==> config.mk <==
export PLATFORM = asap7
export DESIGN_NAME = ldpc_vpu_sched
export DESIGN_NICKNAME = d
export VERILOG_FILES = /design/src/rtl/ldpc_pkg.sv /design/src/rtl/ldpc_addr_pipe.sv /design/src/rtl/ldpc_vpu_sched.sv
export SDC_FILE = /design/constraint.sdc
export NUM_CORES = 1
export LEC_CHECK = 0
export BUFFER_PORTS_ARGS = -buffer_cell BUFx2_ASAP7_75t_R
export CAP_MARGIN = 20
export CELL_PAD_IN_SITES_DETAIL_PLACEMENT = 1
export CELL_PAD_IN_SITES_GLOBAL_PLACEMENT = 1
export CORE_UTILIZATION = 45
export CORNER = TC
export DETAILED_ROUTE_END_ITERATION = 6
export PLACE_DENSITY = 0.82
export SYNTH_ARGS = -nofsm -noshare
export SYNTH_HDL_FRONTEND = slang
export SYNTH_SLANG_ARGS = --single-unit
==> constraint.sdc <==
# times in ps, capacitances in fF
create_clock -name clk -period 388 [get_ports clk]
set_clock_uncertainty 10 [all_clocks]
set_input_delay 38.8 -clock clk [delete_from_list [all_inputs] [get_ports clk]]
set_output_delay 38.8 -clock clk [all_outputs]
set_load 0.5 [all_outputs]
==> src/rtl/ldpc_pkg.sv <==
// Shared constants, FSM state type and helpers for the 4x24 LDPC decoder.
package ldpc_pkg;

  localparam int COL_NUM    = 24;
  localparam int COL_WEIGHT = 4;
  localparam int LLR_WIDTH  = 6;
  localparam int ADDR_WIDTH = $clog2(COL_NUM);
  localparam int ITER_WIDTH = 8;

  typedef enum logic [2:0] {
    IDLE  = 3'd0,
    VNU   = 3'd1,
    DRAIN = 3'd2,
    CNU   = 3'd3,
    DONE  = 3'd4
  } sched_state_t;

  // Iteration counter increment that sticks at the top value instead of wrapping.
  function automatic logic [ITER_WIDTH-1:0] iter_inc(input logic [ITER_WIDTH-1:0] v);
    return (v == {ITER_WIDTH{1'b1}}) ? v : v + ITER_WIDTH'(1);
  endfunction

endpackage

==> src/rtl/ldpc_addr_pipe.sv <==
// Fixed-depth shift register of {valid, column address}; o_pending reports
// whether any valid entry will still be in flight after the next edge.
module ldpc_addr_pipe #(
  parameter int DEPTH = 1,
  parameter int AW    = 5
) (
  input  logic          clk,
  input  logic          rst_n,
  input  logic          i_valid,
  input  logic [AW-1:0] i_addr,
  output logic          o_valid,
  output logic [AW-1:0] o_addr,
  output logic          o_pending
);

  logic [DEPTH:0] w_vchain;
  logic [AW-1:0]  w_achain [DEPTH+1];

  assign w_vchain[0] = i_valid;
  assign w_achain[0] = i_addr;

  generate
    for (genvar gi = 0; gi < DEPTH; gi++) begin : g_stage
      logic          r_valid;
      logic [AW-1:0] r_addr;

      always_ff @(posedge clk or negedge rst_n) begin
        if (!rst_n) begin
          r_valid <= 1'b0;
          r_addr  <= '0;
        end else begin
          r_valid <= w_vchain[gi];
          r_addr  <= w_achain[gi];
        end
      end

      assign w_vchain[gi+1] = r_valid;
      assign w_achain[gi+1] = r_addr;
    end
  endgenerate

  assign o_valid   = w_vchain[DEPTH];
  assign o_addr    = w_achain[DEPTH];
  // The output stage is being consumed this cycle, so it does not count.
  assign o_pending = |w_vchain[DEPTH-1:0];

endmodule

==> src/rtl/ldpc_vpu_sched.sv <==
// LDPC iteration scheduler: sweeps the VPU over all columns, drains the
// read/VPU pipeline, runs the check-node phase, repeats up to MAX_ITER times.
// Optional early stop on syndrome_ok: define LDPC_SCHED_EARLY_STOP_EN.
module ldpc_vpu_sched #(
  parameter int COL_NUM  = 24,
  parameter int MAX_ITER = 8,
  parameter int RD_LAT   = 1,
  parameter int VPU_LAT  = 1
) (
  input  logic                           clk,
  input  logic                           rst_n,
  input  logic                           start,
  output logic                           busy,
  output logic                           done,
  output logic [7:0]                     iter_cnt,
  output logic                           rd_en,
  output logic [ldpc_pkg::ADDR_WIDTH-1:0] rd_addr,
  output logic                           vpu_en,
  output logic                           wr_en,
  output logic [ldpc_pkg::ADDR_WIDTH-1:0] wr_addr,
  output logic                           cnu_start,
  input  logic                           cnu_done,
  input  logic                           syndrome_ok
);

  import ldpc_pkg::*;

  localparam logic [ADDR_WIDTH-1:0] LAST_COL = ADDR_WIDTH'(COL_NUM - 1);

  sched_state_t          r_state;
  logic [ADDR_WIDTH-1:0] r_col;
  logic [7:0]            r_iter;
  logic                  r_busy;
  logic                  r_done;
  logic                  r_rd_en;
  logic                  r_cnu_start;

  logic                  w_vpu_valid;
  logic [ADDR_WIDTH-1:0] w_vpu_addr;
  logic                  w_vpu_pending;
  logic                  w_wr_valid;
  logic [ADDR_WIDTH-1:0] w_wr_addr;
  logic                  w_wr_pending;
  logic                  w_last_iter;
  logic                  w_stop;

  assign w_last_iter = ({1'b0, r_iter} + 9'd1) == 9'(MAX_ITER);

`ifdef LDPC_SCHED_EARLY_STOP_EN
  assign w_stop = syndrome_ok | w_last_iter;
`else
  logic w_unused_synd;
  assign w_unused_synd = syndrome_ok;
  assign w_stop        = w_last_iter;
`endif

  always_ff @(posedge clk or negedge rst_n) begin
    if (!rst_n) begin
      r_state     <= IDLE;
      r_col       <= '0;
      r_iter      <= '0;
      r_busy      <= 1'b0;
      r_done      <= 1'b0;
      r_rd_en     <= 1'b0;
      r_cnu_start <= 1'b0;
    end else begin
      r_done      <= 1'b0;
      r_cnu_start <= 1'b0;
      case (r_state)
        IDLE: begin
          if (start) begin
            r_state <= VNU;
            r_col   <= '0;
            r_iter  <= '0;
            r_busy  <= 1'b1;
            r_rd_en <= 1'b1;
          end
        end
        VNU: begin
          if (r_col == LAST_COL) begin
            r_state <= DRAIN;
            r_col   <= '0;
            r_rd_en <= 1'b0;
          end else begin
            r_col <= r_col + ADDR_WIDTH'(1);
          end
        end
        DRAIN: begin
          // The write tap is the longest path; once it empties, every column is written.
          if (!w_wr_pending) begin
            r_state     <= CNU;
            r_cnu_start <= 1'b1;
          end
        end
        CNU: begin
          if (cnu_done) begin
            r_iter <= iter_inc(r_iter);
            if (w_stop) begin
              r_state <= DONE;
              r_busy  <= 1'b0;
              r_done  <= 1'b1;
            end else begin
              r_state <= VNU;
              r_col   <= '0;
              r_rd_en <= 1'b1;
            end
          end
        end
        DONE: begin
          r_state <= IDLE;
        end
        default: begin
          r_state <= IDLE;
          r_busy  <= 1'b0;
          r_rd_en <= 1'b0;
        end
      endcase
    end
  end

  ldpc_addr_pipe #(
    .DEPTH (RD_LAT),
    .AW    (ADDR_WIDTH)
  ) u_vpu_pipe (
    .clk       (clk),
    .rst_n     (rst_n),
    .i_valid   (r_rd_en),
    .i_addr    (r_col),
    .o_valid   (w_vpu_valid),
    .o_addr    (w_vpu_addr),
    .o_pending (w_vpu_pending)
  );

  ldpc_addr_pipe #(
    .DEPTH (RD_LAT + VPU_LAT),
    .AW    (ADDR_WIDTH)
  ) u_wr_pipe (
    .clk       (clk),
    .rst_n     (rst_n),
    .i_valid   (r_rd_en),
    .i_addr    (r_col),
    .o_valid   (w_wr_valid),
    .o_addr    (w_wr_addr),
    .o_pending (w_wr_pending)
  );

  logic w_unused_vpu;
  assign w_unused_vpu = ^{w_vpu_addr, w_vpu_pending};

  assign busy      = r_busy;
  assign done      = r_done;
  assign iter_cnt  = r_iter;
  assign rd_en     = r_rd_en;
  assign rd_addr   = r_col;
  assign vpu_en    = w_vpu_valid;
  assign wr_en     = w_wr_valid;
  assign wr_addr   = w_wr_addr;
  assign cnu_start = r_cnu_start;

endmodule

==> results.yml, run 1 <==
global_route:
  first_global_vias: 1594
  overflow: 0
  grt_first_pass_wirelength_microns: 740
  grt_start_max_net_pins: 33
  globalRouteTotalUtil_pct: 6.69
cts:
  worst_setup_hold_path_clk_slew_ps: 29
  cts_repair_resizes: 0
  cts-htree-levels: 2
  cts-buffers-inserted: 5
  post-cts-setup-buffers: 0
  ctsRootBufferMaster: "BUFx2_ASAP7_75t_R"
  ctsHoldBuffers: 2
  tritoncts: "done"
  clkSinkCount: 32
  clock_path_buffers: 2
  clkLatencyLatePin_ps: 51
synth:
  cells_after_synth: 163
  combinational_family_with_the_most_area_after_synthesis: "simple AND/OR/NAND/NOR gates"
  ys.warnings.count: 1
  synth_fa_ha_area_share_pct: 0
  yosys-top-cells-area: "DFFASRHQNx1_ASAP7_75t_R, AO21x1_ASAP7_75t_R, INVx1_ASAP7_75t_R, NAND2x1_ASAP7_75t_R, OR3x1_ASAP7_75t_R"
  synth_largest_area_cell: "DFFASRHQNx1_ASAP7_75t_R"
  seq_area_frac_synth_pct: 52.1
  synthesis.area_per_instance_sq_um: 0.143
  asyncSetResetFlopFracSynth_pct: 100
  synth_top_area_share_pct: 52.1
  synth_cell_type_count: 27
  synth_flop_cell: "DFFASRHQNx1_ASAP7_75t_R"
  synthXorXnorAreaFrac_pct: 0.689
  synth_seq_cells: 32
  synth.cell_area_sq_um: 23.3
  yosys.area_share.simple_pct: 19.5
  fraction_of_the_mapped_netlist_area_in_compound_gates_pct: 18.4
run:
  drv.max_cap_violation_count: 0
sta:
  timing.slew.headroom_pct: 56.5
  final.setup.tns_ps: 0
  final_hold_viol_count: 0
  setup_violations: 0
  slew_viol_final: 0
  achievable-frequency_mhz: 3190
  layout_worst_path_cycle_share_pct: 80.7
  rsz_0062_raised_after_global_routing: "no"
  worst_pin_slew_ps: 139
  worst_hold_slack_ps: 12.3
  final.min_clock_period_ps: 313
floorplanning:
  die_width_microns: 9.19
  design.die.area_sq_um: 84.5
  initial_utilization_pct: 46.5
  io_pins: 29
  core_region_area_sq_um: 50.0
  die_h_microns: 9.19
  core.rowCount: 26
route:
  wirelength_microns: 435
  num_vias: 1633
  route.detailed.drc: 0
  drt_iter0_markers: 29
  via_count_normalized_by_instance_count: 5.87
  ant_nets_after_route: 0
  routed_wire_length_per_instance_microns: 1.56
  detailedRoute.firstPassIterationCount: 2
worst_setup_path:
  setup.worst_path.start: "iter_cnt[3]"
  cp_data_required_time_ps: 411
  worst_endpoint_data_arrival_time_ps: 336
  worst-path-max-fanout: 10
  crit_end_element: "flop"
  timing.setup.critical_path_class: "flop to flop"
  setup.reg_to_reg.worst_slack_ps: 75
  timing.rr.start: "iter_cnt[3]"
  worst_setup_path_start_kind: "flop"
  worst_r2r_path_depth: 5
  r2r-end: "iter_cnt[5]"
  worstSetupEndpoint: "iter_cnt[5]"
worst_hold_path:
  worstHoldPathType: "input pin to flop"
finish:
  post-route-cell-area_sq_um: 28.5
  finalNetCount: 230
  antenna-diode-count: 0
  seqCellArea_sq_um: 12.1
  share_of_final_layout_standard_cells_stronger_than_drive_strength_1_pct: 21.7
  layout_stage_area_growth_over_the_synthesis_result_pct: 22.6
  multiInputGateArea_sq_um: 8.98
  num-fill-cells: 367
placed_design:
  gpl.final_weighted_congestion: 0.527
  placement.io_buffers: 27
  dpl_cell_area_sq_um: 27.7
  dp_hpwl_microns: 323
pwr:
  peakVddDrop_mv: 0.998
  design_power_total_mw: 0.127
  leakage_nw: 21.9
  powerDensity_nw_per_um2: 4440
run_status:
  status: "complete, no violations"
## state kept, by name (all words and copies together) (netlist names), 3 cells and up
| register | count |
|---|---|
| iter_cnt | 8 |
| u_wr_pipe.g_stage.r_addr | 5 |
| u_wr_pipe.o_addr | 5 |
| r_state | 3 |
| rd_addr | 5 |
## layout make-up
cell class              count  share of cell area [%]
well taps                  52                    5.32
tie cells                  32                    4.91
inverters                  34                    5.21
clock inverters             1                   0.256
multi-input cells          89                    31.5
clock buffers               7                    2.25
flip-flops and latches     32                    42.5
repair buffers             31                    8.03
## layer usage
metal / vias up / global-route usage [%] / wire length (microns)
M1: 626 / - / -
M2: 907 / 14.5 / 165
M3: 82 / 13.5 / 227
M4: 18 / 2.44 / 29
M5: 0 / 2.20 / 11
M6: 0 / 0 / 0
M7: - / 0 / 0
## cell families (layout without fill, tap and decap cells)
group                     Yosys count  count (layout)
buffers and inverters              41              73
and+or+nand+nor                    48              48
DFF                                32              32
xor gates and xnor gates            1               1
AOI/OAI and AO/OA                  40              40
other                               1              32
## cells in the final DEF, fill, tap and decap left out, drive strengths merged
| master | netlist | layout |
|---|---|---|
| AND4 | 5 | 5 |
| AND2 | 4 | 4 |
| AOI22 | 2 | 2 |
| TIEHI | 1 | 32 |
| OA211 | 2 | 2 |
| AND3 | 8 | 8 |
| INV | 34 | 35 |
| AOI211 | 1 | 1 |
| XOR2 | 1 | 1 |
| OR5 | 1 | 1 |
| BUF | 7 | 38 |
| AO32 | 2 | 2 |
| NOR2 | 7 | 7 |
| OR4 | 1 | 1 |
| OAI21 | 5 | 5 |
| AO22 | 4 | 4 |
| OR3 | 9 | 9 |
| DFFASRHQN | 32 | 32 |
| NAND3 | 1 | 1 |
| OA21 | 2 | 2 |
| NOR3 | 2 | 2 |
| OR2 | 1 | 1 |
| AOI21 | 4 | 4 |
| NAND2 | 9 | 9 |
| AO21 | 18 | 18 |
## how the worst min path moves through the flow
stage / startpoint / end / slack [ps] / depth (start not counted)
finish: cnu_done / done / 12 / 3
global route: cnu_done / done / 9 / 3
CTS: cnu_done / done / 10 / 3
detailed placement: u_wr_pipe.g_stage[0].r_addr[4] / u_wr_pipe.o_addr[4] / 37 / 1
global placement: u_wr_pipe.g_stage[0].r_addr[2] / u_wr_pipe.o_addr[2] / 37 / 1
floorplan: rst_n / busy / 8 / 0
## report_power, final
part,switching [mW],leakage (nW),internal (mW)
logic,0.00469,16.1,0.000772
registers,0,5.09,0.0605
clock network,0.0333,0.793,0.0274
## worst max-delay path, stage by stage (launching register included)
cell and delay (ps):
DFFASRHQNx1_ASAP7_75t_R 85, OR5x1_ASAP7_75t_R 67, OR3x1_ASAP7_75t_R 37, OA211x2_ASAP7_75t_R 52, AO21x1_ASAP7_75t_R 34, OAI21x1_ASAP7_75t_R 9
## synthesized netlist by cell type (all sizes together) (2+ instances only)
cell	instances
AOI21	4
OR3	9
BUF	7
AO22	4
AO21	18
AO32	2
AND4	5
NAND2	9
AOI22	2
OA21	2
OAI21	5
INV	34
AND2	4
DFFASRHQN	32
NOR3	2
OA211	2
AND3	8
NOR2	7
## stage by stage
step	instances	util (%)	setup slack (ps)
final	278	57.0	74.9
after CTS	278	57.0	76.6
after floorplan	194	-	91.3
after global placement	268	55.3	79.6
after global routing	278	57.0	67.1
after detailed placement	268	55.3	77.8
(Power assumes the default switching activity.)
==> inputs of run 2 (changes only) <==
==> constraint.sdc (replaced) <==
# times in ps, capacitances in fF
create_clock -name clk -period 290 [get_ports clk]
set_clock_uncertainty 10 [all_clocks]
set_input_delay 29 -clock clk [delete_from_list [all_inputs] [get_ports clk]]
set_output_delay 29 -clock clk [all_outputs]
set_load 0.5 [all_outputs]
==> results.yml, run 2 (synthesized netlist as in run 1, its figures left out) <==
placed_design:
  dpl_cell_area_sq_um: 28.4
  gpl.final_weighted_congestion: 0.536
  dp_hpwl_microns: 350
  placement.io_buffers: 27
finish:
  largest_register_ffs: 8
  layout_stage_area_growth_over_the_synthesis_result_pct: 27.0
  antenna-diode-count: 0
  commonest_cells_after_routing_fill_and_taps_aside: "BUFx2_ASAP7_75t_R, INVx1_ASAP7_75t_R, DFFASRHQNx1_ASAP7_75t_R, TIEHIx1_ASAP7_75t_R, AO21x1_ASAP7_75t_R"
  share_of_final_layout_standard_cells_stronger_than_drive_strength_1_pct: 25.3
  post-route-cell-area_sq_um: 29.6
  finalNetCount: 241
  final_common_cell: "BUFx2_ASAP7_75t_R"
sta:
  slew_viol_final: 0
  final_hold_viol_count: 0
  final.setup.tns_ps: 0
  worst_pin_slew_ps: 143
  layout_worst_path_cycle_share_pct: 96.6
  final.min_clock_period_ps: 280
  setup_violations: 0
  achievable-frequency_mhz: 3570
  rsz_0062_raised_after_global_routing: "no"
  timing.slew.headroom_pct: 55.4
route:
  detailedRoute.firstPassIterationCount: 3
  ant_nets_after_route: 0
  route.detailed.drc: 0
  drt-m2-wl_microns: 170
  route.m3.wl_microns: 265
  drt_iter0_markers: 17
  num_vias: 1731
  via_count_normalized_by_instance_count: 5.99
  routed_wire_length_per_instance_microns: 1.68
  wl_m4_microns: 38
  wirelength_microns: 485
worst_setup_path:
  setup.reg_to_reg.worst_slack_ps: 10
  crit_path_max_incr_delay_ps: 66
  critical_path.cell_chain: "OR5x1 -> OR3x1 -> OA211x2 -> OAI21x1 -> AO21x1"
  worst_r2r_path_depth: 5
  worst_endpoint_data_arrival_time_ps: 306
  cp_data_required_time_ps: 316
  worst_setup_path_start_kind: "flop"
  crit_end_element: "flop"
  timing.rr.start: "iter_cnt[4]"
  crit_slowest_cell: "DFFASRHQNx1_ASAP7_75t_R"
  r2r-end: "iter_cnt[1]"
  worst-path-max-fanout: 5
  timing.setup.critical_path_class: "flop to flop"
floorplanning:
  die_h_microns: 9.19
  design.die.area_sq_um: 84.5
  core_region_area_sq_um: 50.0
  initial_utilization_pct: 46.5
  die_width_microns: 9.19
  core.rowCount: 26
  io_pins: 29
cts:
  cts-buffers-inserted: 5
  clock_path_buffers: 2
  cts_repair_resizes: 0
  clkLatencyLatePin_ps: 52
  ctsRootBufferMaster: "BUFx2_ASAP7_75t_R"
  tritoncts: "done"
  clkSinkCount: 32
  cts-htree-levels: 2
  worst_setup_hold_path_clk_slew_ps: 34
global_route:
  first_global_vias: 1665
  grt_first_pass_wirelength_microns: 771
  overflow: 0
  grt_start_max_net_pins: 33
  globalRouteTotalUtil_pct: 7.10
pwr:
  leakage_nw: 24.1
  powerDensity_nw_per_um2: 5810
  peakVddDrop_mv: 2.57
run:
  drv.max_cap_violation_count: 0
worst_hold_path:
  worstHoldPathType: "input pin to async pin"
run_status:
  status: "complete, no violations"
-- run 2: power by group --
| group | switching (mW) | internal (mW) | leakage, nW |
|---|---|---|---|
| registers | 0 | 0.0808 | 5.09 |
| clock network | 0.0480 | 0.0350 | 0.827 |
| logic | 0.00657 | 0.00137 | 18.2 |
-- run 2: timing repair --
| action | in CTS | in global routing |
|---|---|---|
| setup buffers | 0 | 0 |
| setup endpoints to repair | 0 | 5 |
| hold buffers | 3 | 1 |
| endpoints found under the hold margin | 35 | 1 |
-- run 2: routing by layer --
metal	vias up	GRT usage [%]	share of wire [%]
M1	651	-	-
M5	0	1.85	2.1
M4	19	2.83	7.8
M7	-	0	0
M6	0	0	0
M3	99	15.2	55
M2	962	14.5	35
-- run 2: how the worst max path moves through the flow --
stage,start,endpoint,slack (ps),depth (start not counted)
6_report,iter_cnt[4],iter_cnt[1],10,5
2_1_floorplan,iter_cnt[0],iter_cnt[5],-4,7
3_3_place_gp,iter_cnt[4],iter_cnt[5],8,5
3_5_place_dp,iter_cnt[0],iter_cnt[5],3,5
4_1_cts,iter_cnt[1],iter_cnt[5],3,5
5_1_grt,iter_cnt[0],iter_cnt[1],4,5
-- run 2: final cells by class --
cell class                 instances  area (sq um)
clock buffer                       6         0.569
fill                             397          20.5
inverter                          34          1.49
tie                               32          1.40
sequential                        32          12.1
timing repair buffer              41          3.19
multi-input combinational         90          9.10
tap                               52          1.52
clock inverter                     2         0.160
-- run 2: stage by stage --
| step | utilization [%] | std cells | hold slack, ps | power, mW | setup slack [ps] |
|---|---|---|---|---|---|
| after CTS | 58.7 | 287 | 0.643 | 0.172 | 2.85 |
| after floorplan | - | 194 | -2.16 | 0.0870 | -4.26 |
| final | 59.1 | 289 | 0.731 | 0.172 | 9.86 |
| after global placement | 56.8 | 276 | 36.8 | 0.0905 | 7.52 |
| after global routing | 59.1 | 289 | 3.03 | 0.177 | 4.10 |
| after detailed placement | 56.8 | 276 | 37.4 | 0.0906 | 3.43 |
-- run 2: critical path, delay by kind of cell (launching register included) --
| kind | cells | cell delay (ps) |
|---|---|---|
| AND/OR/NAND/NOR | 2 | 105 |
| AO/OA/AOI/OAI | 3 | 82 |
| flip-flops | 1 | 66 |
==> inputs of run 3 (changes only) <==
--- a/config.mk
+++ b/config.mk
@@ -5,14 +5,15 @@
 export SDC_FILE = /design/constraint.sdc
 export NUM_CORES = 1
 export LEC_CHECK = 0
-export BUFFER_PORTS_ARGS = -buffer_cell BUFx2_ASAP7_75t_R
 export CAP_MARGIN = 20
 export CELL_PAD_IN_SITES_DETAIL_PLACEMENT = 1
 export CELL_PAD_IN_SITES_GLOBAL_PLACEMENT = 1
-export CORE_UTILIZATION = 45
+export CORE_UTILIZATION = 49
 export CORNER = TC
 export DETAILED_ROUTE_END_ITERATION = 6
-export PLACE_DENSITY = 0.82
+export DONT_BUFFER_PORTS = 1
+export PLACE_DENSITY = 0.81
+export REMOVE_ABC_BUFFERS = 1
 export SYNTH_ARGS = -nofsm -noshare
 export SYNTH_HDL_FRONTEND = slang
 export SYNTH_SLANG_ARGS = --single-unit
==> results.yml, run 3 (synthesized netlist as in run 1, its figures left out) <==
route:
  ant_nets_after_route: 0
  num_vias: 1592
  via_count_normalized_by_instance_count: 6.01
  wirelength_microns: 455
  detailedRoute.firstPassIterationCount: 3
  routed_wire_length_per_instance_microns: 1.72
  route.detailed.drc: 0
  drt_iter0_markers: 23
worst_setup_path:
  setup.reg_to_reg.worst_slack_ps: 12
  worst-path-max-fanout: 10
  worst_setup_path_start_kind: "flop"
  worst_endpoint_data_arrival_time_ps: 320
  cp_data_required_time_ps: 332
  worst_r2r_path_depth: 5
  timing.rr.start: "iter_cnt[3]"
  timing.setup.critical_path_class: "flop to flop"
  r2r-end: "iter_cnt[3]"
  crit_end_element: "flop"
finish:
  commonest_cells_after_routing_fill_and_taps_aside: "INVx1_ASAP7_75t_R, DFFASRHQNx1_ASAP7_75t_R, TIEHIx1_ASAP7_75t_R"
  seqCellArea_sq_um: 12.1
  largest_register_ffs: 8
  share_of_final_layout_standard_cells_stronger_than_drive_strength_1_pct: 17.7
  antenna-diode-count: 0
  num-fill-cells: 361
  final_common_cell: "INVx1_ASAP7_75t_R"
  layout_stage_area_growth_over_the_synthesis_result_pct: 19.5
  finalNetCount: 219
  layout.core_utilization_pct: 60.1
  post-route-cell-area_sq_um: 27.8
  multiInputGateArea_sq_um: 8.98
  finalNonFillerCells: 265
floorplanning:
  design.die.area_sq_um: 79.0
  die_width_microns: 8.89
  core_region_area_sq_um: 46.3
  die_h_microns: 8.89
  initial_utilization_pct: 50.3
  core.rowCount: 25
  io_pins: 29
cts:
  tritoncts: "done"
  cts-buffers-inserted: 5
  clkSinkCount: 32
  post-cts-setup-buffers: 0
  clkLatencyLatePin_ps: 52
  clock_path_buffers: 2
  worst_setup_hold_path_clk_slew_ps: 34
  cts-htree-levels: 2
  cts_repair_resizes: 0
  ctsRootBufferMaster: "BUFx2_ASAP7_75t_R"
sta:
  rsz_0062_raised_after_global_routing: "no"
  setup_violations: 0
  timing.slew.headroom_pct: 56.8
  layout_worst_path_cycle_share_pct: 95.8
  achievable-frequency_mhz: 3600
  final.min_clock_period_ps: 278
  worst_pin_slew_ps: 138
  slew_viol_final: 0
  final_hold_viol_count: 0
  worst_slack_ps: 12.3
  worst_hold_slack_ps: 2.56
  final.setup.tns_ps: 0
global_route:
  first_global_vias: 1523
  grt_first_pass_wirelength_microns: 731
  globalRouteTotalUtil_pct: 7.49
  overflow: 0
  grt_start_max_net_pins: 33
placed_design:
  gpl.final_weighted_congestion: 0.542
  dp_slack_ps: 11.1
  placement.io_buffers: 0
  place.detailed.instances: 249
  dp_hpwl_microns: 330
  dpl_cell_area_sq_um: 26.5
worst_hold_path:
  worstHoldPathType: "input pin to async pin"
pwr:
  combinationalPowerShare_pct: 4.4
  pwr-share-clk_pct: 48.7
  design_power_total_mw: 0.172
  internal-power_mw: 0.117
  seq_power_share_pct: 46.9
  p_sw_share_pct: 32.0
  switchingPower_mw: 0.0552
  leakage_nw: 21.0
  powerDensity_nw_per_um2: 6200
  peakVddDrop_mv: 1.78
run_status:
  status: "complete, no violations"
run:
  drv.max_cap_violation_count: 0
run 3: cell count changes in the layout (fill, tap and decap cells not counted), sizes merged:
cell	delta
BUF	-21
OA211	-1
run 3: how the worst max path moves through the flow:
stage,from,to,slack [ps]
5_1_grt,iter_cnt[3],iter_cnt[5],5
3_3_place_gp,iter_cnt[3],iter_cnt[5],15
3_5_place_dp,iter_cnt[3],iter_cnt[5],11
4_1_cts,iter_cnt[3],iter_cnt[5],13
6_report,iter_cnt[3],iter_cnt[3],12
2_1_floorplan,iter_cnt[3],iter_cnt[5],-8
run 3: timing repair:
| action | 4_1_cts | 5_1_grt |
|---|---|---|
| hold buffers | 7 | 1 |
| setup endpoints to repair | 0 | 0 |
| hold endpoints to repair | 36 | 2 |
run 3: area by class of cell:
type	instances	share of cell area [%]
tap	50	5.24
tie	32	5.03
clock inverter	2	0.577
multi-input combinational	89	32.3
timing repair buffer	20	5.87
inverter	34	5.35
sequential	32	43.6
clock buffer	6	2.04
run 3: per-layer routing:
metal  global-route usage, %  vias to the layer above  wire length, microns
M6                         0                        0                     0
M3                      15.8                       84                   241
M2                      15.4                      882                   156
M4                      2.96                       22                    42
M5                      2.33                        0                    15
M1                         -                      604                     -
M7                         0                        -                     0
run 3: power by group through the flow:
stage,Combinational [mW],Clock [mW],Sequential (mW)
2_1_floorplan,0.00311,0,0.0838
3_3_place_gp,0.00312,0,0.0838
3_5_place_dp,0.00312,0,0.0838
4_1_cts,0.00719,0.0836,0.0808
5_1_grt,0.00821,0.0881,0.0807
6_report,0.00763,0.0840,0.0808
run 3: worst max-delay path, cell delays in order, from the launching register on:
cell	delay [ps]
DFFASRHQNx1_ASAP7_75t_R	67
OR5x1_ASAP7_75t_R	56
OR3x1_ASAP7_75t_R	35
OA211x2_ASAP7_75t_R	51
AND4x1_ASAP7_75t_R	29
OR3x1_ASAP7_75t_R	29
